## src/rtl/modulo_scan_ctrl4.sv

```systemverilog
// ============================================================================
// Module      : modulo_scan_ctrl4
// Description : Four-slot digit scan controller for a 4:1 display mux with
//               masked-digit skipping and optional inter-slot blanking.
//               Optional feature macro: SCAN_BLANK_EN (adds the BLANK state).
// Revision    : 1.0 - initial release
// ============================================================================
`default_nettype none

module modulo_scan_ctrl4 #(
    parameter int DIV       = 50000,
    parameter int BLANK_CYC = 500,
    parameter int CNT_W     = 16
) (
    input  logic       clk,
    input  logic       rst,
    input  logic       en,
    input  logic [3:0] digit_mask,
    output logic [1:0] input_sel,
    output logic [3:0] an,
    output logic       frame_start
);

    localparam logic [1:0] c_IDLE  = 2'd0;
`ifdef SCAN_BLANK_EN
    localparam logic [1:0] c_BLANK = 2'd1;
    localparam logic [CNT_W-1:0] c_BLANK_LAST = CNT_W'(BLANK_CYC - 1);
`endif
    localparam logic [1:0] c_SHOW  = 2'd2;
    localparam logic [CNT_W-1:0] c_DIV_LAST = CNT_W'(DIV - 1);
    localparam int c_CNT_MAX = (DIV > BLANK_CYC) ? (DIV - 1) : (BLANK_CYC - 1);

    logic [1:0]       r_state;
    logic [1:0]       r_sel;
    logic [3:0]       r_an;
    logic             r_fs;
    logic [CNT_W-1:0] r_timer;

    logic [1:0]       w_state_nx;
    logic [1:0]       w_sel_nx;
    logic [CNT_W-1:0] w_timer_nx;
    logic [CNT_W-1:0] w_tinc;
    logic [3:0]       w_an_nx;
    logic             w_fs_nx;
    logic             w_enter;
    logic [3:0]       w_slot_en;
    logic [1:0]       w_next;
    logic [1:0]       w_first;
    logic             w_run;
    logic             w_cur_en;

    // Slot k is fed from mux input 3-k, so the mask is bit-reversed per slot.
    function automatic logic [1:0] f_next(input logic [1:0] k, input logic [3:0] slot_en);
        logic [1:0] c;
        f_next = k;
        for (int i = 3; i >= 1; i--) begin
            c = k + 2'(i);
            if (slot_en[c]) f_next = c;
        end
    endfunction

    assign w_slot_en = {digit_mask[0], digit_mask[1], digit_mask[2], digit_mask[3]};
    assign w_next    = f_next(r_sel, w_slot_en);
    // Searching upward from slot 3 yields the lowest enabled slot.
    assign w_first   = f_next(2'd3, w_slot_en);
    assign w_run     = en && (digit_mask != 4'b0000);
    assign w_cur_en  = w_slot_en[r_sel];
    assign w_tinc    = (r_timer == CNT_W'(c_CNT_MAX)) ? r_timer : r_timer + 1'b1;

    always_comb begin
        w_state_nx = r_state;
        w_sel_nx   = r_sel;
        w_timer_nx = w_tinc;
        w_enter    = 1'b0;
        case (r_state)
            c_IDLE: begin
                w_timer_nx = '0;
                if (w_run) begin
                    w_sel_nx = w_first;
`ifdef SCAN_BLANK_EN
                    w_state_nx = c_BLANK;
`else
                    w_state_nx = c_SHOW;
                    w_enter    = 1'b1;
`endif
                end
            end
`ifdef SCAN_BLANK_EN
            c_BLANK: begin
                if (!w_run) begin
                    w_state_nx = c_IDLE;
                    w_timer_nx = '0;
                end else if (!w_cur_en) begin
                    w_sel_nx   = w_next;
                    w_timer_nx = '0;
                end else if (r_timer == c_BLANK_LAST) begin
                    w_state_nx = c_SHOW;
                    w_timer_nx = '0;
                    w_enter    = 1'b1;
                end
            end
`endif
            c_SHOW: begin
                if (!w_run) begin
                    w_state_nx = c_IDLE;
                    w_timer_nx = '0;
                end else if (!w_cur_en || (r_timer == c_DIV_LAST)) begin
                    w_sel_nx   = w_next;
                    w_timer_nx = '0;
`ifdef SCAN_BLANK_EN
                    w_state_nx = c_BLANK;
`else
                    w_enter    = 1'b1;
`endif
                end
            end
            default: begin
                w_state_nx = c_IDLE;
                w_timer_nx = '0;
            end
        endcase
        w_an_nx = (w_state_nx == c_SHOW) ? ~(4'b1000 >> w_sel_nx) : 4'b1111;
        w_fs_nx = w_enter && (w_sel_nx == w_first);
    end

    always_ff @(posedge clk or posedge rst) begin
        if (rst) begin
            r_state <= c_IDLE;
            r_sel   <= 2'b00;
            r_an    <= 4'b1111;
            r_fs    <= 1'b0;
            r_timer <= '0;
        end else begin
            r_state <= w_state_nx;
            r_sel   <= w_sel_nx;
            r_an    <= w_an_nx;
            r_fs    <= w_fs_nx;
            r_timer <= w_timer_nx;
        end
    end

    assign input_sel   = r_sel;
    assign an          = r_an;
    assign frame_start = r_fs;

endmodule

`default_nettype wire
```

## config.mk

```make
export PLATFORM = ihp-sg13g2
export DESIGN_NAME = modulo_scan_ctrl4
export DESIGN_NICKNAME = d
export VERILOG_FILES = /design/src/rtl/modulo_scan_ctrl4.sv
export SDC_FILE = /design/constraint.sdc
export NUM_CORES = 1
export LEC_CHECK = 0
export ABC_AREA = 1
export BUFFER_PORTS_ARGS = -buffer_cell sg13g2_buf_2
export CORE_MARGIN = 22
export CORE_UTILIZATION = 47
export DETAILED_ROUTE_END_ITERATION = 8
export GPL_ROUTABILITY_DRIVEN = 1
export GPL_TIMING_DRIVEN = 0
export MAX_ROUTING_LAYER = Metal4
export PLACE_DENSITY = 0.67
export SLEW_MARGIN = 25
export SYNTH_ARGS = -nofsm -noshare
export SYNTH_HDL_FRONTEND = slang
export SYNTH_SLANG_ARGS = --single-unit
```

## constraint.sdc

```tcl
create_clock -name clk -period 2.1 [get_ports clk]
set_clock_uncertainty 0.2 [all_clocks]
set_input_delay 0.21 -clock clk [delete_from_list [all_inputs] [get_ports clk]]
set_output_delay 0.21 -clock clk [all_outputs]
set_load 0.05 [all_outputs]
```

## ihp-sg13g2_excerpts/config.mk

```make
# Some lines of ihp-sg13g2/config.mk
# The design's config.mk overrides what is set with ?=.
export DONT_USE_CELLS += \
sg13g2_lgcp_1 \
sg13g2_sighold \
sg13g2_slgcp_1 \
sg13g2_dfrbp_2
export IO_PLACER_V ?= Metal2
export IO_PLACER_H ?= Metal3
export CORE_MARGIN ?= 17.5
export PLACE_DENSITY ?= 0.65
export MIN_ROUTING_LAYER    ?= Metal2
export MAX_ROUTING_LAYER    ?= Metal5
```

## ihp-sg13g2_excerpts/tech.lef

```lef
# Some lines of ihp-sg13g2/lef/sg13g2_tech.lef
LAYER Metal1
  TYPE ROUTING ;
  DIRECTION HORIZONTAL ;
  PITCH 0.42 ;
  WIDTH 0.16 ;
END Metal1
LAYER Metal2
  TYPE ROUTING ;
  DIRECTION VERTICAL ;
  PITCH 0.48 ;
  WIDTH 0.20 ;
END Metal2
LAYER Metal3
  TYPE ROUTING ;
  DIRECTION HORIZONTAL ;
  PITCH 0.42 ;
  WIDTH 0.20 ;
END Metal3
LAYER Metal4
  TYPE ROUTING ;
  DIRECTION VERTICAL ;
  PITCH 0.48 ;
  WIDTH 0.20 ;
END Metal4
LAYER Metal5
  TYPE ROUTING ;
  DIRECTION HORIZONTAL ;
  PITCH 0.42 ;
  WIDTH 0.20 ;
END Metal5
# Some lines of ihp-sg13g2/lef/sg13g2_stdcell.lef
SITE CoreSite
  CLASS CORE ;
  SIZE 0.48 BY 3.78 ;
END CoreSite
```

## ihp-sg13g2_excerpts/setRC.tcl

```tcl
# Some lines of ihp-sg13g2/setRC.tcl
# Resistance in kohm and capacitance in pF, per um of wire. Final timing uses extracted values instead.
set_layer_rc -layer Metal2 -resistance 2.53519E-03 -capacitance 1.69121E-04
set_layer_rc -layer Metal3 -resistance 1.54329E-03 -capacitance 1.82832E-04
set_layer_rc -layer Metal4 -resistance 6.31424E-04 -capacitance 1.66454E-04
set_layer_rc -layer Metal5 -resistance 6.84051E-04 -capacitance 8.57431E-05
set_wire_rc -signal -resistance 2.07259E-03 -capacitance 1.73072E-04
set_wire_rc -clock -resistance 2.48603E-03 -capacitance 1.44812E-04
```

## ihp-sg13g2_excerpts/cells.lib

```liberty
/* An excerpt, not the whole library; the values are those that the flow read. It holds, for a
   selection of cell families, the type with the most total area after synthesis (run 1). Some cells
   of the worst setup path after layout (run 1) are included. Delay tables are given for some arcs
   of that path, cut to the rows and columns near its slews and loads. Other cells, attributes and
   tables are omitted. */
/* ihp-sg13g2/lib/sg13g2_stdcell_typ_1p20V_25C.lib */
library (sg13g2_stdcell_typ_1p20V_25C) {
  delay_model : table_lookup;
  capacitive_load_unit (1,pf);
  leakage_power_unit : "1pW";
  time_unit : "1ns";
  voltage_unit : "1V";
  nom_temperature : 25;
  nom_voltage : 1.2;
  operating_conditions (sg13g2_stdcell_typ_1p20V_25C) {
    process : 1;
    temperature : 25;
    voltage : 1.2;
  }
  lu_table_template (TIMING_DELAY_7x7ds1) {
    variable_1 : input_net_transition;
    variable_2 : total_output_net_capacitance;
  }
  cell (sg13g2_buf_8) {
    area : 23.5872;
    pin (X) {
      direction : "output";
      function : "A";
      timing () {
        related_pin : "A";
        timing_sense : positive_unate;
        timing_type : combinational;
        cell_rise (TIMING_DELAY_7x7ds1) {
          index_1 ("0.0186, 0.0966");
          index_2 ("0.001, 0.1872");
          values ( \
            "0.0558704, 0.128711", \
            "0.0936785, 0.167695" \
          );
        }
      }
    }
    pin (A) {
      direction : "input";
      capacitance : 0.00856578;
    }
  }
  cell (sg13g2_dfrbpq_1) {
    area : 48.9888;
    cell_leakage_power : 510.516;
    pin (Q) {
      direction : "output";
      function : "IQ";
      timing () {
        related_pin : "CLK";
        timing_sense : non_unate;
        timing_type : rising_edge;
        cell_rise (TIMING_DELAY_7x7ds1) {
          index_1 ("0.0186, 0.0966");
          index_2 ("0.001, 0.0234");
          values ( \
            "0.156312, 0.221556", \
            "0.193883, 0.259702" \
          );
        }
      }
    }
    pin (CLK) {
      direction : "input";
      capacitance : 0.00276968;
    }
    pin (D) {
      direction : "input";
      capacitance : 0.00141962;
    }
    pin (RESET_B) {
      direction : "input";
      capacitance : 0.00508666;
    }
    ff (IQ,IQN) {
      clear : "RESET_B'";
      clocked_on : "CLK";
      next_state : "D";
    }
  }
  cell (sg13g2_inv_1) {
    area : 5.4432;
    cell_leakage_power : 63.0032;
    pin (Y) {
      direction : "output";
      function : "!(A)";
    }
    pin (A) {
      direction : "input";
      capacitance : 0.00286745;
    }
  }
  cell (sg13g2_inv_2) {
    area : 7.2576;
    pin (Y) {
      direction : "output";
      function : "!(A)";
      timing () {
        related_pin : "A";
        timing_sense : negative_unate;
        timing_type : combinational;
        cell_fall (TIMING_DELAY_7x7ds1) {
          index_1 ("0.0966, 0.174");
          index_2 ("0.001, 0.0468");
          values ( \
            "0.0342181, 0.117249", \
            "0.0429622, 0.15119" \
          );
        }
      }
    }
    pin (A) {
      direction : "input";
      capacitance : 0.00567488;
    }
  }
  cell (sg13g2_nand2_1) {
    area : 7.2576;
    cell_leakage_power : 81.2456;
    pin (Y) {
      direction : "output";
      function : "!(A*B)";
    }
    pin (A) {
      direction : "input";
      capacitance : 0.00288593;
    }
    pin (B) {
      direction : "input";
      capacitance : 0.00297812;
    }
  }
  cell (sg13g2_nand3_1) {
    area : 9.072;
    pin (Y) {
      direction : "output";
      function : "!(A*B*C)";
      timing () {
        related_pin : "C";
        timing_sense : negative_unate;
        timing_type : combinational;
        cell_fall (TIMING_DELAY_7x7ds1) {
          index_1 ("0.0186, 0.0966");
          index_2 ("0.001, 0.0234");
          values ( \
            "0.0571511, 0.192513", \
            "0.0828929, 0.223763" \
          );
        }
      }
    }
    pin (A) {
      direction : "input";
      capacitance : 0.00287977;
    }
    pin (B) {
      direction : "input";
      capacitance : 0.00300949;
    }
    pin (C) {
      direction : "input";
      capacitance : 0.00297917;
    }
  }
  cell (sg13g2_nor2_1) {
    area : 7.2576;
    cell_leakage_power : 82.9235;
    pin (Y) {
      direction : "output";
      function : "!(A+B)";
    }
    pin (A) {
      direction : "input";
      capacitance : 0.00304068;
    }
    pin (B) {
      direction : "input";
      capacitance : 0.00291906;
    }
  }
  cell (sg13g2_nor3_1) {
    area : 9.072;
    pin (Y) {
      direction : "output";
      function : "!(A+B+C)";
      timing () {
        related_pin : "B";
        timing_sense : negative_unate;
        timing_type : combinational;
        cell_rise (TIMING_DELAY_7x7ds1) {
          index_1 ("0.0966, 0.174, 0.3294");
          index_2 ("0.001, 0.0234");
          values ( \
            "0.0964829, 0.298894", \
            "0.112423, 0.325133", \
            "0.133441, 0.375226" \
          );
        }
      }
    }
    pin (A) {
      direction : "input";
      capacitance : 0.00301098;
    }
    pin (B) {
      direction : "input";
      capacitance : 0.00302226;
    }
    pin (C) {
      direction : "input";
      capacitance : 0.00289876;
    }
  }
  cell (sg13g2_o21ai_1) {
    area : 9.072;
    pin (Y) {
      direction : "output";
      function : "!((A1+A2)*B1)";
      timing () {
        related_pin : "A2";
        timing_sense : negative_unate;
        timing_type : combinational;
        cell_rise (TIMING_DELAY_7x7ds1) {
          index_1 ("0.0186, 0.0966");
          index_2 ("0.001, 0.0234");
          values ( \
            "0.0584838, 0.216364", \
            "0.0878974, 0.251992" \
          );
        }
      }
    }
    pin (A1) {
      direction : "input";
      capacitance : 0.00337155;
    }
    pin (A2) {
      direction : "input";
      capacitance : 0.0033406;
    }
    pin (B1) {
      direction : "input";
      capacitance : 0.00320963;
    }
  }
}
```

# ---- Cells and area after synthesis (run 1), for the excerpt's cell types
# lib_cell n area_um2
set synth_cell_usage {}
lappend synth_cell_usage {dfrbpq_1 24 1175.7}
lappend synth_cell_usage {nor2_1 36 261.3}
lappend synth_cell_usage {nand2_1 22 159.7}
lappend synth_cell_usage {inv_1 27 147.0}
lappend synth_cell_usage {nor3_1 16 145.2}
lappend synth_cell_usage {nand3_1 11 99.8}
lappend synth_cell_usage {o21ai_1 6 54.4}
lappend synth_cell_usage {buf_8 1 23.6}
lappend synth_cell_usage {{other types (12)} 26 283.0}
lappend synth_cell_usage {{all cells} 169 2349.6}

# ---- Cell delays on the worst setup path of the routed design (run 1)
# Extracted parasitics: loads include the wires, and delays are computed at the effective capacitance, not at the whole load.
dict set report layout_path_start {
  path_kind {reg-to-reg}
  launch_clk_at_ns 0.1929
}
# lib_cell arc edge_in_out input_wire_delay_ns in_slew_ns load_cap_pF cell_delay_ns t_out_ns
set layout_path_arcs {}
lappend layout_path_arcs {dfrbpq_1 CLK->Q rise->rise 0.0000 0.0452 0.0139 0.2067 0.3996}
lappend layout_path_arcs {buf_8 A->X rise->rise 0.0002 0.0651 0.0065 0.0806 0.4804}
lappend layout_path_arcs {buf_1 A->X rise->rise 0.0000 0.0192 0.0372 0.1536 0.6340}
lappend layout_path_arcs {inv_1 A->Y rise->fall 0.0010 0.1569 0.0162 0.1135 0.7485}
lappend layout_path_arcs {o21ai_1 A2->Y fall->rise 0.0001 0.0866 0.0092 0.1440 0.8926}
lappend layout_path_arcs {nand2b_1 B->Y rise->fall 0.0001 0.1281 0.0044 0.0842 0.9770}
lappend layout_path_arcs {nand2_1 A->Y fall->rise 0.0000 0.0500 0.0088 0.0564 1.0335}
lappend layout_path_arcs {nand3_1 C->Y rise->fall 0.0001 0.0518 0.0076 0.1083 1.1419}
lappend layout_path_arcs {nor2_1 B->Y fall->rise 0.0001 0.0886 0.0181 0.1655 1.3074}
lappend layout_path_arcs {inv_2 A->Y rise->fall 0.0001 0.1684 0.0207 0.0880 1.3956}
lappend layout_path_arcs {buf_2 A->X fall->fall 0.0001 0.0646 0.0137 0.0996 1.4954}
lappend layout_path_arcs {buf_1 A->X fall->fall 0.0002 0.0342 0.0352 0.1410 1.6365}
lappend layout_path_arcs {nor3_1 B->Y fall->rise 0.0000 0.1142 0.0030 0.1179 1.7545}
dict set report layout_path_end {
  arrival_time_ns 1.7545
  t_required_ns 1.9603
  path_slack_ns 0.2058
}

==> results.yml, run 1 <==
status:
  outcome: "finished, final reports clean"
hold_path:
  hold_depth: 3
  hold_class: "input port to register"
  min_from: "en"
  holdPathEnd: "r_state[1]"
run:
  drv_cap: 0
logic_synthesis:
  synth_top_area_share: 0.500
  synth_ff_type: "dfrbpq_1"
  synth_cell_types: 20
  synthTopCellsByCount: "nor2_1, inv_1, dfrbpq_1"
  yosysSeqAreaShare: 0.500
  yosys.area.top_type: "dfrbpq_1"
  synthCells: 169
  syn-num-nets: 176
  ys_warn_count: 1
  ys_seq_elements: 24
  syn_area_um2: 2350
  synth_most_common_cell: "nor2_1"
  ys_top_cells_by_area: "dfrbpq_1, nor2_1, nand2_1"
  synth.avg_cell_area_um2: 13.9
floorplan:
  ios: 14
  nWellTaps: 0
  die-area_um2: 13200
  dieWidth_um: 115
  initial_core_util: 0.489
  core_area_um2: 4800
  fp-row-count: 18
  die_height_um: 115
setup_path:
  reg2reg_depth: 12
  cp_max_fo: 8
  r2r-end: "r_timer[8]"
  worst-path-buf-inv: 6
  path_cells: "buf_8 -> buf_1 -> inv_1 -> o21ai_1 -> nand2b_1 -> nand2_1 -> nand3_1 -> nor2_1 -> inv_2 -> buf_2 -> buf_1 -> nor3_1"
  critical-path-top-delay-family: "buffers and inverters"
  timing.rr.start: "input_sel[0]"
  endpoint_kind: "register"
  required_ps: 1960
  cp-startpoint: "input_sel[0]"
  cp_common_cell: "buf_1"
  crit_path_max_incr_delay_ps: 210
  cp_data_arrival_time_ps: 1750
  r2r_slack_ps: 210
  path_class: "register to register"
  start_kind: "register"
  crit_slowest_cell: "dfrbpq_1"
global_route:
  grt-busiest-layer: "Metal2"
  grtUsagemetal2: 0.122
  use_metal4: 0
  grt_max_degree: 9
  antenna_found_initial: 0
  grt_pass1_wl_um: 6260
  gr-total-overflow: 0
  grt_pass1_vias: 1105
  grt_use_total: 0.0615
  grt_util_metal3: 0.0619
clock_tree:
  numCtsBuffers: 5
  clk_latency_ps: 190
  htreeDepth: 2
  cts_sinks: 24
  clockBufferDepth: 2
  clk_pin_slew_worst_paths_ps: 50
  cts_tree: "done"
  cts_root_buffer: "buf_4"
timing:
  hold_viol_final: 0
  finalSetupViolations: 0
  maxSlewViolCount: 0
  tightest_slew_ps: 230
  tns_ps: 0
  fmax_ghz: 0.528
  hold_ws_ps: 14.4
  fin_crit_sh: 0.902
  postLayoutSetupSlackWorst_ps: 206
  drv_fanout: 0
  rsz0062_at_grt: "false"
  relSlewSlack: 0.908
  min_period_ps: 1890
finish:
  nNetsFinal: 204
  num-fill-cells: 286
  n_antenna_cell: 0
  area_growth_pct: 10.7
  final_layout_size_suffix_gt1_frac: 0.159
placed_design:
  post-place-ws_ps: 188
  dp.final_hpwl_um: 3030
  io_buffers: 13
  gp_congestion: 0.604
detailed_routing:
  via_count: 1121
  dr.pass1.iters: 4
  vias_per_cell: 5.75
  routed_wl_um: 3740
  ant_nets: 0
  drc: 0
  drt-wirelength-per-cell_um: 19.2
  drtIter0Drc: 63
pwr:
  ir_drop_uv: 8150
  p_per_area_nw_per_um2: 411
  power_leakage_uw: 0.144
stage by stage:
step                total power, µW  instances   util  instance area (µm²)
floorplan                       833        169      -                 2350
global placement                878        182  0.514                 2470
finish                         1070        195  0.542                 2600
global route                   1120        195  0.542                 2600
detailed placement              894        190  0.526                 2530
CTS                            1070        195  0.541                 2600
worst max-delay path by stage:
stage | to | slack, ps | cells after the start
2_1_floorplan | frame_start | 520 | 13
3_3_place_gp | r_timer[15] | 530 | 11
3_5_place_dp | r_timer[8] | 190 | 12
4_1_cts | r_timer[8] | 160 | 12
5_1_grt | r_timer[3] | 0.4 | 12
6_report | r_timer[8] | 210 | 12
power breakdown:
part / total [µW] / internal (µW) / switching (µW)
Sequential: 660 / 651 / 8.95
Clock: 182 / 87.8 / 94.4
Combinational: 227 / 76.2 / 150
worst reg2reg max path, stage by stage, from the launching register on:
cell and delay, ps:
dfrbpq_1 210, buf_8 80, buf_1 150, inv_1 110
o21ai_1 140, nand2b_1 80, nand2_1 60, nand3_1 110
nor2_1 170, inv_2 90, buf_2 100, buf_1 140
nor3_1 120
metal layers:
metal	routed length, µm	vias up
Metal3	1470	34
Metal2	2140	480
Metal1	-	607
Metal5	0	-
Metal4	128	0
repair_timing:
| item | in CTS | in global routing |
|---|---|---|
| hold buffers | 0 | 0 |
| endpoints found under the setup margin | 0 | 8 |
| resized for setup | 0 | 1 |
| setup buffers | 0 | 0 |
flip-flops by register name (all words and copies together), names as in the netlist:
register	flops
an	4
input_sel	2
r_state	1
frame_start	1
r_timer	16
area by class of cell:
class / count / area [µm²] / area share
multi-input combinational: 115 / 983 / 0.378
sequential: 24 / 1180 / 0.452
inverter: 28 / 160 / 0.0614
timing repair buffer: 21 / 176 / 0.0677
buffer: 2 / 32.7 / 0.0126
clock buffer: 5 / 72.6 / 0.0279
placed cells by master (no fill, tap or decap), types with 2 or more instances in the layout:
cell type / count
nand2b_1: 2
nor2_1: 36
buf_1: 8
nand2_2: 4
o21ai_1: 6
nand2_1: 22
nand3_1: 11
buf_2: 14
buf_4: 5
inv_1: 26
nor3_1: 16
a21oi_1: 10
nor2_2: 2
dfrbpq_1: 24
cells by family (layout without fill, tap and decap cells):
group	count (synthesis)	count (layout)	synth area share
simple gates	96	96	0.339
xor+xnor	1	1	0.00618
buf+inv	30	56	0.0811
compound gates	18	18	0.0734
flops	24	24	0.500
Power figures use the tool's default switching activity.
==> run 2: changes to the inputs <==
--- a/config.mk
+++ b/config.mk
@@ -14,7 +14,7 @@
 export GPL_TIMING_DRIVEN = 0
 export MAX_ROUTING_LAYER = Metal4
 export PLACE_DENSITY = 0.67
-export SLEW_MARGIN = 25
+export SLEW_MARGIN = 15
 export SYNTH_ARGS = -nofsm -noshare
 export SYNTH_HDL_FRONTEND = slang
 export SYNTH_SLANG_ARGS = --single-unit
==> constraint.sdc (replaced) <==
create_clock -name clk -period 2.44 [get_ports clk]
set_clock_uncertainty 0.2 [all_clocks]
set_input_delay 0.244 -clock clk [delete_from_list [all_inputs] [get_ports clk]]
set_output_delay 0.244 -clock clk [all_outputs]
set_load 0.05 [all_outputs]
==> run 2 against run 1 <==
  * Routed wire length grew 0.13%
  * Maximum frequency shrank 2.0%
  * Clock-buffer cell count is the same
  * Cell count unchanged
  * Sequential power down 14%
  * Sequential share of layout area is essentially flat
  * Non-clock buffer count is the same
  * Global-route usage is the same
  * First-iteration DRC count stayed put
  * Combinational power down 14%
  * Via count up 0.18%
  * Critical path type unchanged
==> results.yml, run 2 (synthesis gave the netlist of run 1 again) <==
detailed_routing:
  drt-wirelength-per-cell_um: 19.2
  dr.pass1.iters: 4
  drtIter0Drc: 63
  drc: 0
  routed_wl_um: 3740
  via_count: 1123
  ant_nets: 0
  vias_per_cell: 5.76
timing:
  relSlewSlack: 0.908
  finalSetupViolations: 0
  rsz0062_at_grt: "false"
  maxSlewViolCount: 0
  fin_crit_sh: 0.792
  drv_fanout: 0
  tightest_slew_ps: 230
  fmax_ghz: 0.517
  min_period_ps: 1930
  hold_viol_final: 0
  tns_ps: 0
clock_tree:
  htreeDepth: 2
  numCtsBuffers: 5
  cts_tree: "done"
  cts_resized: 0
  hold_buffers: 0
  clk_latency_ps: 190
  cts_sinks: 24
  clockBufferDepth: 2
  cts_root_buffer: "buf_4"
  clk_pin_slew_worst_paths_ps: 50
  cts_setup_buffers: 0
pwr:
  sw_frac_of_total: 0.237
  power_leakage_uw: 0.145
  seqPwrFrac: 0.618
  combPwrFrac: 0.212
  power_frac_clock: 0.171
  internal_power_uw: 701
  p_per_area_nw_per_um2: 354
  p_switching_uw: 218
  total_power_uw: 920
  ir_drop_uv: 7010
finish:
  area_growth_pct: 10.6
  final_cell_mix: "nor2_1, inv_1, dfrbpq_1"
  fin_area_um2: 2600
  final_layout_size_suffix_gt1_frac: 0.154
  instances_no_fill: 195
  final_common_cell: "nor2_1"
  largest_register: "r_timer"
  largest_reg_flops: 16
  n_antenna_cell: 0
  nNetsFinal: 204
  fin_util: 0.541
setup_path:
  endpoint_kind: "register"
  required_ps: 2300
  crit_path_max_incr_delay_ps: 210
  start_kind: "register"
  crit_slowest_cell: "dfrbpq_1"
  worst-path-buf-inv: 6
  cp_max_fo: 8
  timing.rr.start: "input_sel[0]"
  path_class: "register to register"
  critical-path-top-delay-family: "buffers and inverters"
  reg2reg_depth: 12
  r2r-end: "r_timer[8]"
  cp_data_arrival_time_ps: 1790
  path_cells: "buf_8 -> buf_1 -> inv_1 -> o21ai_1 -> nand2b_1 -> nand2_1 -> nand3_1 -> nor2_1 -> inv_1 -> buf_2 -> buf_1 -> nor3_1"
  r2r_slack_ps: 510
floorplan:
  die-area_um2: 13200
  dieWidth_um: 115
  core_area_um2: 4800
  nWellTaps: 0
  initial_core_util: 0.489
  die_height_um: 115
  fp-row-count: 18
  ios: 14
hold_path:
  hold_depth: 3
  hold_class: "input port to register"
  min_from: "en"
  holdPathEnd: "r_state[1]"
placed_design:
  dp.final_hpwl_um: 3030
  place_area_um2: 2530
  gp_congestion: 0.604
  dp_cells: 190
  io_buffers: 13
global_route:
  antenna_found_initial: 0
  grt_pass1_wl_um: 6260
  grt_max_degree: 9
  grt_pass1_vias: 1105
  grt_use_total: 0.0615
  gr-total-overflow: 0
run:
  drv_cap: 0
status:
  outcome: "finished, final reports clean"
-- run 2: cell types whose count changed in the layout (fill, tap and decap cells not counted) --
cell / previous run / this run
inv_1: 26 / 27
inv_2: 1 / 0
-- run 2: area by class of cell --
type | count | area [µm²]
fill | 285 | 2200
sequential | 24 | 1180
multi-input combinational | 115 | 983
timing repair buffer | 21 | 176
inverter | 28 | 158
clock buffer | 5 | 72.6
buffer | 2 | 32.7
-- run 2: worst max-delay path by stage --
stage	startpoint	to	slack [ps]	depth (start not counted)
finish	input_sel[0]	r_timer[8]	510	12
global route	input_sel[0]	r_timer[3]	300	12
CTS	input_sel[0]	r_timer[8]	500	12
detailed placement	input_sel[0]	r_timer[8]	530	12
global placement	digit_mask[2]	r_timer[9]	860	10
floorplan	input_sel[0]	frame_start	860	13
-- run 2: worst min-delay path, delay by kind of cell --
family / cells / cell delay (ps)
AO/OA/AOI/OAI: 1 / 60
buffers and inverters: 2 / 100
-- run 2: metrics by stage --
stage | hold WS, ps | setup slack [ps]
2_1_floorplan | 57.7 | 858
3_3_place_gp | 68.2 | 860
3_5_place_dp | 87.5 | 528
4_1_cts | 43.1 | 502
5_1_grt | 38.1 | 296
6_report | 48.4 | 507
-- run 2: power groups by stage --
| stage | sequential (µW) | clock, µW | combinational [µW] |
|---|---|---|---|
| after floorplan | 594 | 0 | 123 |
| after global placement | 578 | 0 | 177 |
| final | 568 | 157 | 195 |
| after detailed placement | 574 | 0 | 195 |
| after CTS | 568 | 161 | 195 |
| after global routing | 569 | 176 | 215 |
-- run 2: per-layer routing --
layer,vias to the layer above,GRT usage,routed length [µm]
Metal1,607,-,-
Metal2,484,0.122,2150
Metal3,32,0.0619,1470
Metal4,0,0,117
Metal5,-,-,0
==> run 3: changes to the inputs <==
==> constraint.sdc (replaced) <==
create_clock -name clk -period 1.8 [get_ports clk]
set_clock_uncertainty 0.2 [all_clocks]
set_input_delay 0.18 -clock clk [delete_from_list [all_inputs] [get_ports clk]]
set_output_delay 0.18 -clock clk [all_outputs]
set_load 0.05 [all_outputs]
==> run 3 against run 2 <==
  * Flip-flop and latch count unchanged
  * Critical path depth decreased by 2
  * Highest routed layer unchanged
  * Clock power increased by 34%
  * Routed wire length increased by 5.2%
  * Worst hold slack improved by 23 ps
  * Non-clock buffer count increased by 12
  * Sequential share of layout area decreased by 2.1 points
  * Maximum frequency increased by 14%
  * Critical path type unchanged
  * Sequential power increased by 36%
  * Final area increased by 5.2%
  * First-iteration DRC count increased by 13%
==> results.yml, run 3 (synthesis gave the netlist of run 1 again) <==
setup_path:
  endpoint_kind: "register"
  cp_data_arrival_time_ps: 1570
  required_ps: 1670
  start_kind: "register"
  path_class: "register to register"
  reg2reg_depth: 10
  r2r-end: "r_timer[14]"
  timing.rr.start: "r_timer[0]"
  cp_max_fo: 5
  r2r_slack_ps: 100
timing:
  finalSetupViolations: 0
  min_period_ps: 1700
  fin_crit_sh: 0.946
  fmax_ghz: 0.587
  maxSlewViolCount: 0
  tightest_slew_ps: 265
  hold_viol_final: 0
  postLayoutSetupSlackWorst_ps: 97.3
  drv_fanout: 0
  relSlewSlack: 0.894
floorplan:
  die-area_um2: 13200
  dieWidth_um: 115
  fp-row-count: 18
  initial_core_util: 0.489
  nWellTaps: 0
  die_height_um: 115
  core_area_um2: 4800
  ios: 14
detailed_routing:
  drc: 0
  drt-wirelength-per-cell_um: 19.0
  routed_wl_um: 3940
  ant_nets: 0
  dr.pass1.iters: 4
  vias_per_cell: 5.72
  via_count: 1185
  drtIter0Drc: 71
finish:
  nNetsFinal: 216
  num-fill-cells: 281
  regArea_um2: 1180
  fin_util: 0.569
  area_growth_pct: 16.3
  largest_register: "r_timer"
  final_cell_mix: "nor2_1, inv_1, nand2_1, dfrbpq_1, buf_1"
  fin_area_um2: 2730
  final_common_cell: "nor2_1"
  n_antenna_cell: 0
  largest_reg_flops: 16
  final_layout_size_suffix_gt1_frac: 0.193
  multi_input_area_um2: 1010
global_route:
  grt_pass1_wl_um: 6270
  grt_use_total: 0.0616
  antenna_found_initial: 0
  grt_pass1_vias: 1111
  gr-total-overflow: 0
  grt_max_degree: 9
hold_path:
  hold_class: "input port to register"
  holdPathEnd: "frame_start"
  hold_depth: 4
  min_from: "digit_mask[3]"
pwr:
  power_leakage_uw: 0.137
  ir_drop_uv: 9400
  p_per_area_nw_per_um2: 461
  total_power_uw: 1260
clock_tree:
  clk_latency_ps: 190
  clk_pin_slew_worst_paths_ps: 50
  clockBufferDepth: 2
  cts_root_buffer: "buf_4"
  numCtsBuffers: 5
  cts_tree: "done"
  htreeDepth: 2
  cts_sinks: 24
status:
  outcome: "finished, final reports clean"
placed_design:
  dp.final_hpwl_um: 3030
  io_buffers: 13
  gp_congestion: 0.604
  post-place-ws_ps: -112
  place_area_um2: 2530
run:
  drv_cap: 0
-- run 3: cell count changes in the layout (fill, tap and decap cells not counted), sizes merged --
cell / delta
buf: +11
dlygate4sd3: +1
-- run 3: how the worst max path moves through the flow --
stage                 startpoint           to  depth (start not counted)
floorplan           input_sel[0]  frame_start                         13
global placement      r_timer[0]  r_timer[15]                         11
detailed placement  input_sel[0]   r_timer[8]                         12
CTS                 input_sel[0]   r_timer[8]                         13
global route        input_sel[0]   r_timer[5]                         13
finish                r_timer[0]  r_timer[14]                         10
-- run 3: metal layers --
metal | wire (µm) | up-vias | global-route usage
Metal1 | - | 629 | -
Metal2 | 2190 | 517 | 0.122
Metal3 | 1560 | 39 | 0.0622
Metal4 | 186 | 0 | 0
Metal5 | 0 | - | -
-- run 3: what timing repair did --
item                                    in CTS  in global routing
hold buffers                                 1                  0
setup buffers                                0                 11
gates resized for setup                      3                  8
endpoints found under the hold margin        1                  0
pin swaps                                    0                  9
endpoints found under the setup margin       9                 15
-- run 3: cell type report --
cell class / instances / area share
multi-input cells: 115 / 0.368
clock buffers: 5 / 0.0266
flip-flops and latches: 24 / 0.432
plain buffers: 2 / 0.0120
inverters: 28 / 0.0591
repair buffers: 33 / 0.103
-- run 3: power breakdown --
group,internal (µW),switching (µW)
Combinational,96.7,182
Clock,102,108
Sequential,760,10.8
-- run 3: critical path, stage by stage (launching register included) --
cell and delay [ps]:
dfrbpq_2 200, nand2_2 80, nor4_2 210, nand2_2 100
nor2_2 80, nand2_2 80, nor2_2 80, nand3_1 160
nor3_2 200, o21ai_1 110, a21oi_1 80
-- run 3: per-stage QoR --
| step | setup TNS (ps) | std cells | hold WS (ps) |
|---|---|---|---|
| detailed placement | -739 | 190 | 87.5 |
| global placement | 0 | 182 | 68.2 |
| floorplan | 0 | 169 | 57.7 |
| global route | -230 | 207 | 66.2 |
| CTS | 0 | 196 | 61.0 |
| finish | 0 | 207 | 71.5 |
